## config.mk

```make
export PLATFORM = ihp-sg13g2
export DESIGN_NAME = rv32_mem_arbiter
export DESIGN_NICKNAME = d
export VERILOG_FILES = /design/src/rtl/rv32_mem_pkg.sv /design/src/rtl/rv32_lsu_align.sv /design/src/rtl/rv32_mem_arbiter.sv
export SDC_FILE = /design/constraint.sdc
export NUM_CORES = 1
export LEC_CHECK = 0
export ABC_AREA = 0
export BUFFER_PORTS_ARGS = -buffer_cell sg13g2_buf_1
export CAP_MARGIN = 20
export CORE_MARGIN = 24
export CORE_UTILIZATION = 44
export CTS_BUF_LIST = sg13g2_buf_8
export DETAILED_ROUTE_END_ITERATION = 10
export GPL_ROUTABILITY_DRIVEN = 0
export PLACE_DENSITY = 0.89
export SKIP_LAST_GASP = 1
export SYNTH_ARGS = -nofsm -noshare
export SYNTH_HDL_FRONTEND = slang
export SYNTH_SLANG_ARGS = --single-unit
```

## constraint.sdc

```tcl
create_clock -name clk -period 2.6 [get_ports clk]
set_input_delay 0.39 -clock clk [delete_from_list [all_inputs] [get_ports clk]]
set_output_delay 0.39 -clock clk [all_outputs]
set_load 0.01 [all_outputs]
```

## src/rtl/rv32_mem_pkg.sv

```systemverilog
// Shared encodings for the RV32 memory arbiter.
// Sizes, response owner tags and byte-enable constants.
package rv32_mem_pkg;

  localparam logic [2:0] SZ_B  = 3'b000;
  localparam logic [2:0] SZ_H  = 3'b001;
  localparam logic [2:0] SZ_W  = 3'b010;
  localparam logic [2:0] SZ_BU = 3'b100;
  localparam logic [2:0] SZ_HU = 3'b101;

  typedef enum logic [1:0] {
    OWN_NONE,
    OWN_FETCH,
    OWN_DATA,
    OWN_DERR
  } owner_e;

  localparam logic [3:0] BE_NONE = 4'b0000;
  localparam logic [3:0] BE_BYTE = 4'b0001;
  localparam logic [3:0] BE_HALF = 4'b0011;
  localparam logic [3:0] BE_ALL  = 4'b1111;

  // Stores accept only B/H/W; halves need even
  // offsets and words need offset zero.
  function automatic logic is_legal(
    input logic       we,
    input logic [2:0] size,
    input logic [1:0] off
  );
    logic ok;
    ok = 1'b0;
    case (size)
      SZ_B:    ok = 1'b1;
      SZ_BU:   ok = !we;
      SZ_H:    ok = !off[0];
      SZ_HU:   ok = !we && !off[0];
      SZ_W:    ok = (off == 2'd0);
      default: ok = 1'b0;
    endcase
    return ok;
  endfunction

endpackage

```

## src/rtl/rv32_lsu_align.sv

```systemverilog
// Sub-word formatting for the data port.
// Store lane placement, load extract/extend, legality.
module rv32_lsu_align
  import rv32_mem_pkg::*;
(
  input  logic        rq_we,
  input  logic [2:0]  rq_size,
  input  logic [1:0]  rq_off,
  input  logic [31:0] rq_wdata,
  output logic        rq_legal,
  output logic [3:0]  rq_be,
  output logic [31:0] rq_wlane,
  input  logic [2:0]  rs_size,
  input  logic [1:0]  rs_off,
  input  logic [31:0] rs_raw,
  output logic [31:0] rs_data
);

  logic [31:0] rs_sh;

  // Request side: legality, store enables and lanes.
  always_comb begin
    rq_legal = is_legal(rq_we, rq_size, rq_off);
    rq_be    = BE_ALL;
    rq_wlane = '0;
    if (rq_we) begin
      case (rq_size)
        SZ_B: begin
          rq_be    = BE_BYTE << rq_off;
          rq_wlane = {4{rq_wdata[7:0]}};
        end
        SZ_H: begin
          rq_be    = BE_HALF << rq_off;
          rq_wlane = {2{rq_wdata[15:0]}};
        end
        SZ_W: begin
          rq_be    = BE_ALL;
          rq_wlane = rq_wdata;
        end
        default: rq_be = BE_NONE;
      endcase
    end
  end

  // Response side: shift lane down, then extend.
  always_comb begin
    rs_sh = rs_raw >> {rs_off, 3'b000};
    case (rs_size)
      SZ_B:  rs_data = {{24{rs_sh[7]}}, rs_sh[7:0]};
      SZ_BU: rs_data = {24'h0, rs_sh[7:0]};
      SZ_H:  rs_data = {{16{rs_sh[15]}}, rs_sh[15:0]};
      SZ_HU: rs_data = {16'h0, rs_sh[15:0]};
      default: rs_data = rs_raw;
    endcase
  end

endmodule

```

## src/rtl/rv32_mem_arbiter.sv

```systemverilog
// Fetch/data arbiter for a shared single-port RAM.
// Data has priority; a streak limit bounds fetch wait.
module rv32_mem_arbiter
  import rv32_mem_pkg::*;
#(
  parameter int AW           = 12,
  parameter int MAX_D_STREAK = 4
) (
  input  logic          clk,
  input  logic          rst,
  input  logic          i_req,
  input  logic [31:0]   i_addr,
  output logic          i_gnt,
  output logic          i_rvalid,
  output logic [31:0]   i_rdata,
  input  logic          d_req,
  input  logic          d_we,
  input  logic [2:0]    d_size,
  input  logic [31:0]   d_addr,
  input  logic [31:0]   d_wdata,
  output logic          d_gnt,
  output logic          d_rvalid,
  output logic [31:0]   d_rdata,
  output logic          d_err,
  output logic          mem_en,
  output logic          mem_we,
  output logic [AW-1:0] mem_addr,
  output logic [3:0]    mem_be,
  output logic [31:0]   mem_wdata,
  input  logic [31:0]   mem_rdata
);

  localparam int SW = $clog2(MAX_D_STREAK + 1);
  localparam logic [SW-1:0] SMAX =
    SW'(MAX_D_STREAK);

  logic [SW-1:0] streak;
  owner_e        owner;
  owner_e        owner_nx;
  logic [2:0]    rs_size;
  logic [1:0]    rs_off;
  logic          rs_we;
  logic          d_win;
  logic          rq_legal;
  logic [3:0]    rq_be;
  logic [31:0]   rq_wlane;
  logic [31:0]   rs_data;
  logic          unused_hi;

  assign unused_hi = ^{i_addr[31:AW],
                       d_addr[31:AW+2]};

  rv32_lsu_align u_align (
    .rq_we    (d_we),
    .rq_size  (d_size),
    .rq_off   (d_addr[1:0]),
    .rq_wdata (d_wdata),
    .rq_legal (rq_legal),
    .rq_be    (rq_be),
    .rq_wlane (rq_wlane),
    .rs_size  (rs_size),
    .rs_off   (rs_off),
    .rs_raw   (mem_rdata),
    .rs_data  (rs_data)
  );

  // Same-cycle grant; fetch wins only at full streak.
  always_comb begin
    d_win = d_req && !(i_req && streak == SMAX);
    d_gnt = !rst && d_win;
    i_gnt = !rst && i_req && !d_win;
  end

  // Drive the RAM port for whichever side won.
  always_comb begin
    mem_en    = 1'b0;
    mem_we    = 1'b0;
    mem_addr  = '0;
    mem_be    = BE_NONE;
    mem_wdata = '0;
    unique case (1'b1)
      i_gnt: begin
        mem_en   = 1'b1;
        mem_addr = i_addr[AW-1:0];
        mem_be   = BE_ALL;
      end
      d_gnt: begin
        if (rq_legal) begin
          mem_en   = 1'b1;
          mem_we   = d_we;
          mem_addr = d_addr[AW+1:2];
          mem_be   = d_we ? rq_be : BE_ALL;
          if (d_we) mem_wdata = rq_wlane;
        end
      end
      default: ;
    endcase
  end

  // Count data grants that a waiting fetch lost.
  always_ff @(posedge clk) begin
    if (rst) begin
      streak <= '0;
    end else if (!i_req || i_gnt) begin
      streak <= '0;
    end else if (d_gnt && streak != SMAX) begin
      streak <= streak + 1'b1;
    end
  end

  // Tag the response that the next cycle carries.
  always_comb begin
    owner_nx = OWN_NONE;
    unique case (1'b1)
      i_gnt: owner_nx = OWN_FETCH;
      d_gnt: owner_nx = rq_legal ? OWN_DATA
                                 : OWN_DERR;
      default: ;
    endcase
  end

  // Outstanding tracker: owner plus load format.
  always_ff @(posedge clk) begin
    if (rst) begin
      owner   <= OWN_NONE;
      rs_size <= '0;
      rs_off  <= '0;
      rs_we   <= 1'b0;
    end else begin
      owner <= owner_nx;
      if (d_gnt) begin
        rs_size <= d_size;
        rs_off  <= d_addr[1:0];
        rs_we   <= d_we;
      end
    end
  end

  // Route the RAM data to the owning port; reset
  // squashes any response still in flight.
  always_comb begin
    i_rvalid = 1'b0;
    i_rdata  = '0;
    d_rvalid = 1'b0;
    d_rdata  = '0;
    d_err    = 1'b0;
    if (!rst) begin
      case (owner)
        OWN_FETCH: begin
          i_rvalid = 1'b1;
          i_rdata  = mem_rdata;
        end
        OWN_DATA: begin
          d_rvalid = 1'b1;
          if (!rs_we) d_rdata = rs_data;
        end
        OWN_DERR: begin
          d_rvalid = 1'b1;
          d_err    = 1'b1;
        end
        default: ;
      endcase
    end
  end

endmodule

```

Yosys cells after proc, flatten, opt, wreduce, memory -nomap -nowiden

Index checks and enable logic that the tools add are counted.

Register bits: 11
Logic and storage cells: 69

Add/sub/neg operators: 1
Equal/unequal tests: 12
Shifts and indexed selects: 3
Reductions and logical operators: 19
Mux-type cells: 29

Operators with widths:

| operator                                                          | number |
|---|---|
| 32-bit two-way mux                                                | 8 |
| 32-bit one-hot mux with 4 select lines                            | 1 |
| 32-bit one-hot mux with 3 select lines                            | 1 |
| 32-bit by 5-bit right shift with 16-bit output                    | 1 |
| 12-bit one-hot mux with 2 select lines                            | 1 |
| 3-bit == test, second input constant                              | 5 |
| 12-bit two-way mux                                                | 1 |
| 4-bit one-hot mux with 3 select lines                             | 1 |
| 1-bit two-way mux                                                 | 10 |
| 4-bit two-way mux                                                 | 2 |
| 4-bit one-hot mux with 2 select lines                             | 1 |
| 1-bit logical AND                                                 | 7 |
| 3-bit by 1-bit == test with 1-bit output, second input constant   | 2 |
| 1-bit zero test                                                   | 6 |
| 3-bit zero test                                                   | 2 |
| 1-bit one-hot mux with 5 select lines                             | 1 |
| 2-bit == test, second input constant                              | 2 |
| 2-bit one-hot mux with 2 select lines                             | 1 |
| 2-bit OR reduction                                                | 2 |
| 1-bit by 2-bit << shifter with 4-bit output, first input constant | 1 |
| 2-bit by 2-bit << shifter with 4-bit output, first input constant | 1 |
| 3-bit by 1-bit adder with 3-bit output, second input constant     | 1 |
| 3-bit by 2-bit == test with 1-bit output, second input constant   | 1 |
| 3-bit != test, second input constant                              | 1 |
| 4 further kinds                                                   | 4 |

Depth between registers and ports, before layout

Gate-level depths: netlist of run 1.

Word-level depth: 8
Gate-level depth with buffers: 7
Depth with buffers taken out: 4

By module

Synthesis of run 1 repeated with hierarchy kept, for this count alone.

Cells, all modules: 492
Area, all modules: 4932.7 µm²

Modules (own cells, without submodules):

| module           | instances | area each (µm²) | sequential area each (µm²) | cells each |
|---|---|---|---|---|
| rv32_lsu_align   | 1         | 2563.1          | 0.0                        | 275 |
| rv32_mem_arbiter | 1         | 2369.6          | 538.9                      | 217 |

Least setup slack after synthesis of run 1

No wires, ideal clock.

Path type: in2out
From: in d_addr[1]
To: out mem_wdata[28]
Stages on the path: 7
Path buffers: 3
Data arrival time: 1.098 ns
Data required time: 2.210 ns
Path slack: 1.112 ns
Path through: buf_4 -> nor4_2 -> a21o_2 -> nand4_1 -> buf_4 -> buf_4 -> a21oi_1

Word-level cells in the longest chain between the ends: 4

RTL lines:

| element                               | line                   | RTL |
|---|---|---|
| from (decl)                           | rv32_mem_arbiter.sv:19 | `input logic [31:0] d_addr,` |
| 2-bit zero test                       | rv32_mem_pkg.sv:37     | `SZ_W: ok = (off == 2'd0);` |
| 1-bit one-hot mux with 5 select lines | rv32_mem_pkg.sv:32     | `case (size)` |
| 32-bit two-way mux                    | rv32_mem_arbiter.sv:88 | `if (rq_legal) begin` |
| 32-bit two-way mux                    | rv32_mem_arbiter.sv:81 | `unique case (1'b1)` |
| to (decl)                             | rv32_mem_arbiter.sv:29 | `output logic [31:0] mem_wdata,` |

Every way passes these cells.

Worst setup path in the final report of run 1

From: in d_size[1]
To: out mem_wdata[26]

Word-level cells in the longest chain between the ends: 5
Elaborated cells on any way between the ends: 10
Classes of those cells: eq/ne (4); mux (5); reduce/logical (1)

RTL lines:

| element                                                          | line                                     | RTL |
|---|---|---|
| from (decl)                                                      | rv32_mem_arbiter.sv:18                   | `input logic [2:0] d_size,` |
| 3-bit by 2-bit == test with 1-bit output (tied with other cells) | rv32_mem_pkg.sv:32, rv32_lsu_align.sv:27 |  |
| 32-bit one-hot mux with 3 select lines                           | rv32_lsu_align.sv:27                     | `case (rq_size)` |
| 32-bit two-way mux                                               | rv32_mem_arbiter.sv:93                   | `if (d_we) mem_wdata = rq_wlane;` |
| 32-bit two-way mux (*)                                           | rv32_mem_arbiter.sv:88                   |  |
| 32-bit two-way mux (*)                                           | rv32_mem_arbiter.sv:81                   |  |

Mark *: on every way between the ends. The rest lies on a longest branch, timed or not.

==> key figures, run 1 <==
Timing
  – Final period util: 79.9%
  – Final-report max-slew violation count: 0
  – Max-fanout violation count: 0
  – Final hold vios: 0
  – Max Freq: 481 MHz
  – Tmin final: 2.08 ns
  – Rel. slew slack: 80.1%
  – Worst setup slack after layout: 0.523 ns
  – RSZ-0062 raised after global routing: no
  – Worst slew pin tran: 0.499 ns
  – TNS Setup: 0 ns
  – # setup viols final: 0
  – Worst Skew: 0.000386 ns

CTS
  – Worst-Skew Late Latency: 0.12 ns
  – Post-CTS Setup Bufs: 0
  – Max Root-Sink Buffers: 2
  – CTS tree: done
  – TritonCTS Sinks: 11
  – Hold_buf cts: 0
  – Clock buffer count from CTS: 3
  – H-tree depth: 1
  – Post-CTS sizing: 0
  – Clk pin slew, worst setup/hold paths: 0.03 ns
  – Root Driver: buf_8

Floorplan
  – Core Area: 0.00930 mm²
  – # IOs: 255
  – Initial Utilization: 46.0%
  – # rows: 25
  – Die footprint: 0.0215 mm²
  – Tap cells: 0
  – Die height: 147 µm
  – Die span in x: 147 µm

Setup path
  – Crit-path max cell delay: 0.44 ns
  – Critical Path Start Type: input pin
  – Most numerous cell on the critical path: buf_1
  – CP max-delay cell: nand4_1
  – Worst path arrival time: 1.69 ns
  – Peak fanout along the critical path: 8
  – Reg-to-reg slack, setup: 1.43 ns
  – Endpoint type of the worst setup path: output pin
  – WS Path Type: input pin to output pin
  – Worst Path Required: 2.21 ns
  – CP cell instances: buf_1 -> inv_1 -> a21o_2 -> nand4_1 -> buf_1 -> a21oi_1 -> buf_1

Final layout
  – Sequential cell area: 539 µm²
  – Antenna Cells: 0
  – Commonest non-fill, non-tap cell in the layout: buf_1
  – Area growth, synth to finish: 35.6%
  – Util after Layout: 62.3%
  – Layout Nets: 770
  – Filler cells: 549
  – Share of layout cells above drive strength 1: 1.74%
  – Multi-input gate area: 0.00299 mm²
  – Commonest non-fill, non-tap cells in the layout: 257 x buf_1, 46 x nand2_1, 43 x o21ai_1

Power
  – Maximum vdd drop: 0.000787 V
  – PD cells: 105 mW/mm²
  – Leak Pwr: 243 nW
  – Power Total: 0.608 mW

GRT
  – Grt total ovfl: 0
  – Initial antenna violation count: 0
  – GR Util Metal3: 17.4%
  – Largest net degree at the start of global routing: 9
  – Total track usage: 9.86%
  – First-pass GRT wire length: 24100 µm
  – Grt Metal4 use: 0%
  – Vias in the first global route: 3390
  – Metal2 global-route usage: 22.5%
  – Global route hottest layer: Metal2

Logic synthesis
  – Synth unique cells: 34
  – Synthesized area: 0.00427 mm²
  – Largest family of logic cells by synthesized area: simple AND/OR/NAND/NOR gates
  – Syn Area/Cell: 10.6 µm²
  – Post-synthesis mux area share: 3.02%
  – Simple-gate share of the synthesized area: 36.9%
  – Post-synthesis xor/xnor area fraction: 0.679%
  – Compound-Gate Fraction of Synth Area: 29.5%
  – Synth warn: 1
  – Post-synthesis sequential area ratio: 12.6%
  – Synth Instances: 403
  – #FFs+latches synth: 11

Worst hold path
  – Hold Crit Class: register to register

Placement
  – Hpwl dp: 14400 µm
  – Pre-CTS WS: 0.557 ns
  – PortBufs: 216

Detailed routing
  – Residual DRC: 0
  – Vias per Instance: 5.56
  – DRT Pass-1 Iters: 5
  – Wirelength per Cell: 25.5 µm
  – Antenna-violating nets left: 0
  – DRT iter0 DRCs: 223
  – Drt total wl: 16100 µm
  – DR vias: 3522

Flow run
  – Max_cap viols: 0

Run status
  – Status: finished, final reports clean
-- area by class of cell --
class / count / area share, %
Clock buffer: 3 / 1.22
Multi-Input combinational cell: 308 / 51.6
Clock inverter: 1 / 0.0940
Tie cell: 11 / 1.38
Timing Repair Buffer: 257 / 32.2
Inverter: 42 / 4.17
Sequential cell: 11 / 9.30
-- registers in the layout (all words and copies together), names as in the netlist --
signal and flops:
rs_size 3, owner 2, streak 3, rs_off 2
rs_we 1
-- final timing paths --
kind | startpoint | to | cells past startpoint
setup reg to reg | streak[1] | owner[0] | 5
setup / recovery | d_size[1] | mem_wdata[26] | 7
hold reg to reg | rs_we | rs_we | 2
hold / removal | rs_we | rs_we | 2
-- where the power goes --
group	internal (mW)	total, mW	switching [mW]
sequential	0.238	0.244	0.00537
combinational	0.0957	0.239	0.144
clock	0.0860	0.125	0.0385
-- cells in the mapped netlist, drive strengths merged --
cell | number | area, µm²
nand2 | 47 | 345
o21ai | 43 | 390
inv | 42 | 241
buf | 41 | 494
a21oi | 36 | 327
and2 | 34 | 308
nand3 | 29 | 263
nor2 | 23 | 171
a21o | 18 | 230
nand2b | 17 | 154
a221oi | 14 | 203
nor2b | 13 | 122
dfrbpq | 11 | 539
a22oi | 10 | 108
nand3b | 9 | 114
mux2 | 5 | 90.7
nor3 | 4 | 50.8
and4 | 1 | 14.5
mux4 | 1 | 38.1
nand4 | 1 | 10.9
nor4 | 1 | 21.8
tiehi | 1 | 7.26
xnor2 | 1 | 14.5
xor2 | 1 | 14.5
-- per-layer routing --
metal | routed length, µm | part of all wire [%]
Metal5 | 9 | 0.056
Metal4 | 524 | 3.2
Metal3 | 8460 | 52
Metal2 | 7140 | 44
-- cells by family (layout without fill, tap and decap cells) --
kind of cell	Yosys count	count (layout)
flops	11	11
xor+xnor	2	2
buf+inv	83	303
mux	6	6
compound gates	121	121
other cells	1	11
simple gates	179	179
-- stage by stage --
stage | hold slack (ns) | cells | instance area (µm²)
floorplan | 0.276 | 413 | 4350
global placement | 0.294 | 629 | 5720
detailed placement | 0.300 | 629 | 5720
CTS | 0.308 | 633 | 5790
global route | 0.332 | 633 | 5790
finish | 0.304 | 633 | 5790
-- worst max-delay path: cells and delay by family --
kind                   cells  cell delay (ns)
buffers and inverters      4             0.60
AOI/OAI and AO/OA          2             0.26
and+or+nand+nor            1             0.44
Power figures use the tool's default switching activity.
==> run 2: changes to the inputs <==
ABC_AREA = 1   (was 0)
CORE_UTILIZATION = 40   (was 44)
PLACE_DENSITY = 0.84   (was 0.89)
clock period = 1.95 ns   (was 2.6 ns; I/O delays follow)
==> key figures, run 2 <==
Timing
  – RSZ-0062 raised after global routing: no
  – Tmin final: 1.75 ns
  – Rel. slew slack: 87.3% (+7.2 points)
  – Final period util: 89.9%
  – Worst setup slack after layout: 0.197 ns (-0.326 ns)
  – Max-fanout violation count: 0 (unchanged)
  – Final-report max-slew violation count: 0 (unchanged)
  – Max Freq: 570 MHz
  – Worst Skew: 0.00152 ns (+0.00114 ns)
  – TNS Setup: 0 ns (unchanged)
  – Final hold vios: 0 (unchanged)
  – # setup viols final: 0 (unchanged)
  – Final hold slack: 0.298 ns (-0.00559 ns)
  – Worst slew pin tran: 0.319 ns (-0.181 ns)

CTS
  – Max Root-Sink Buffers: 2 (unchanged)
  – Hold_buf cts: 0 (unchanged)
  – Post-CTS Setup Bufs: 0 (unchanged)
  – Post-CTS sizing: 0 (unchanged)
  – Worst-Skew Late Latency: 0.12 ns (about the same)
  – Clk pin slew, worst setup/hold paths: 0.03 ns (about the same)
  – Root Driver: buf_8
  – H-tree depth: 1 (unchanged)
  – Clock buffer count from CTS: 3 (unchanged)
  – CTS tree: done
  – TritonCTS Sinks: 11 (unchanged)

Floorplan
  – # IOs: 255 (unchanged)
  – # rows: 25 (unchanged)
  – Tap cells: 0 (unchanged)
  – Die height: 147 µm (+0.49%)
  – Initial Utilization: 42.2% (-3.8 points)
  – Die span in x: 147 µm (+0.49%)
  – Die footprint: 0.0217 mm² (+0.98%)
  – Core Area: 0.00934 mm² (+0.49%)

Logic synthesis
  – Synth unique cells: 23 (-32%)
  – #FFs+latches synth: 11 (unchanged)
  – Synth warn: 1 (unchanged)
  – Dominant cells by area after synthesis: nand2_1 16%, dfrbpq_1 14%, nor2b_1 12%, nor2_1 11%, o21ai_1 9.4%
  – Most common cell in the netlist: nand2_1
  – Area leader, netlist: nand2_1
  – Synthesized area: 0.00394 mm² (-7.8%)
  – Synth Instances: 425 (+5.5%)
  – Post-synth top cells: 86 x nand2_1, 61 x inv_1, 59 x nor2_1
  – Syn Area/Cell: 9.27 µm² (-13%)
  – Post-synthesis sequential area ratio: 13.7% (+1.1 points)
  – Yosys top cell area share: 15.8% (+3.2 points)
  – Post-synth top flop: dfrbpq_1

Setup path
  – Worst Setup SP: d_size[0]
  – Worst Path Required: 1.66 ns (-0.55 ns)
  – RR Endpoint: owner[0]
  – Endpoint type of the worst setup path: output pin
  – Critical Path Start Type: input pin
  – WS Path Type: input pin to output pin
  – Peak fanout along the critical path: 8 (unchanged)
  – Cells on worst reg2reg path: 6 (+1)
  – Worst path arrival time: 1.46 ns (-0.23 ns)
  – Worst reg2reg path startpoint: streak[0]
  – Capture point of the critical path: mem_wdata[29]
  – Reg-to-reg slack, setup: 0.97 ns (-0.46 ns)

Final layout
  – Commonest non-fill, non-tap cell in the layout: buf_1
  – Antenna Cells: 0 (unchanged)
  – Share of layout cells above drive strength 1: 1.66% (-0.079 points)
  – Filler cells: 577 (+5.1%)
  – Area growth, synth to finish: 43.1%
  – Commonest non-fill, non-tap cells in the layout: 249 x buf_1, 86 x nand2_1, 62 x inv_1
  – Largest regs: rs_size (3), streak (3)
  – Layout Nets: 800 (+3.9%)
  – Post-route non-filler standard cell count: 663 (+4.7%)

Detailed routing
  – Wire length on Metal4: 923 µm (+76%)
  – Antenna-violating nets left: 0 (unchanged)
  – Metal3 wire length: 8120 µm (-4.0%)
  – DRT Pass-1 Iters: 7 (+2)
  – Residual DRC: 0 (unchanged)
  – Wl on Metal2: 7360 µm (+3.0%)
  – DR vias: 3638 (+3.3%)
  – DRT iter0 DRCs: 267 (+20%)
  – Drt total wl: 16400 µm (+1.7%)
  – Wirelength per Cell: 24.8 µm (-2.9%)
  – Vias per Instance: 5.49 (-1.4%)

GRT
  – First-pass GRT wire length: 24200 µm (+0.48%)
  – Total track usage: 9.87% (+0.013 points)
  – Largest net degree at the start of global routing: 9 (unchanged)
  – Initial antenna violation count: 0 (unchanged)
  – Vias in the first global route: 3423 (+0.97%)
  – Grt total ovfl: 0 (unchanged)

Run status
  – Status: finished, final reports clean

Flow run
  – Max_cap viols: 0 (unchanged)

Power
  – Leak Pwr: 250 nW (+2.6%)
  – Maximum vdd drop: 0.000741 V (-5.8%)
  – PD cells: 145 mW/mm² (+38%)

Placement
  – Pre-CTS WS: 0.218 ns (-0.339 ns)
  – Hpwl dp: 14900 µm (+3.0%)
  – Placed Cells: 659 (+4.8%)
  – PortBufs: 216 (unchanged)

Worst hold path
  – Hold Crit Class: register to register
  – Worst hold path cell count: 1 (-1)
[run 2: cell count changes after synthesis, moves of 7 or more]
| cell | previous run | this run |
|---|---|---|
| nand2_1 | 46 | 86 |
| nor2b_1 | 12 | 52 |
| nor2_1 | 22 | 59 |
| and2_1 | 34 | 0 |
| nand3_1 | 29 | 8 |
| inv_1 | 41 | 61 |
| nand2b_1 | 17 | 0 |
| a21o_1 | 17 | 1 |
| a22oi_1 | 10 | 24 |
| nand3b_1 | 9 | 0 |
| a221oi_1 | 14 | 7 |
| buf_4 | 9 | 2 |
[run 2: through the flow]
stage / cell area [µm²] / total power [mW] / util [%]
2_1_floorplan: 4010 / 0.520 / -
3_5_place_dp: 5560 / 0.649 / 59.5
4_1_cts: 5640 / 0.818 / 60.3
6_report: 5640 / 0.818 / 60.3
3_3_place_gp: 5560 / 0.635 / 59.5
5_1_grt: 5640 / 0.871 / 60.3
[run 2: area by class of cell]
class | instances | area, µm² | share of cell area, %
Clock buffer | 3 | 70.8 | 1.25
Multi-Input combinational cell | 324 | 2780 | 49.4
Tie cell | 11 | 79.8 | 1.42
Sequential cell | 11 | 539 | 9.56
Clock inverter | 1 | 5.44 | 0.0965
Timing Repair Buffer | 249 | 1810 | 32.0
Inverter | 64 | 354 | 6.27
[run 2: cells by family (layout without fill, tap and decap cells)]
group | count (synthesis) | in the layout | share of synthesized area (%)
other | 1 | 11 | 0.184
buffers and inverters | 89 | 317 | 15.5
xor gates and xnor gates | 1 | 1 | 0.368
DFF | 11 | 11 | 13.7
AOI/OAI and AO/OA | 107 | 107 | 26.9
and+or+nand+nor | 216 | 216 | 43.3
[run 2: worst max-delay path, stage by stage]
cell and delay [ns]:
buf_1 0.10, inv_1 0.04, and3_1 0.22, a21oi_2 0.11, nor2_2 0.15, nand2_2 0.15, buf_1 0.17, a21oi_1 0.10
buf_1 0.12
[run 2: worst min path at each step]
stage / startpoint / end / slack (ns)
final: streak[0] / streak[0] / 0.30
after global routing: rs_we / rs_we / 0.32
after CTS: streak[0] / streak[0] / 0.30
after detailed placement: streak[0] / streak[0] / 0.29
after global placement: streak[0] / streak[0] / 0.28
after floorplan: streak[0] / streak[0] / 0.26
[run 2: metal layers]
layer	share of wire (%)	track usage [%]
Metal2	45	23.6
Metal3	49	16.5
Metal4	5.6	0.275
Metal5	0.067	0
[run 2: power breakdown]
group,total [mW],switching (mW),internal [mW]
Sequential,0.323,0.00559,0.318
Clock,0.167,0.0524,0.115
Combinational,0.327,0.206,0.121
Total,0.818,0.264,0.554
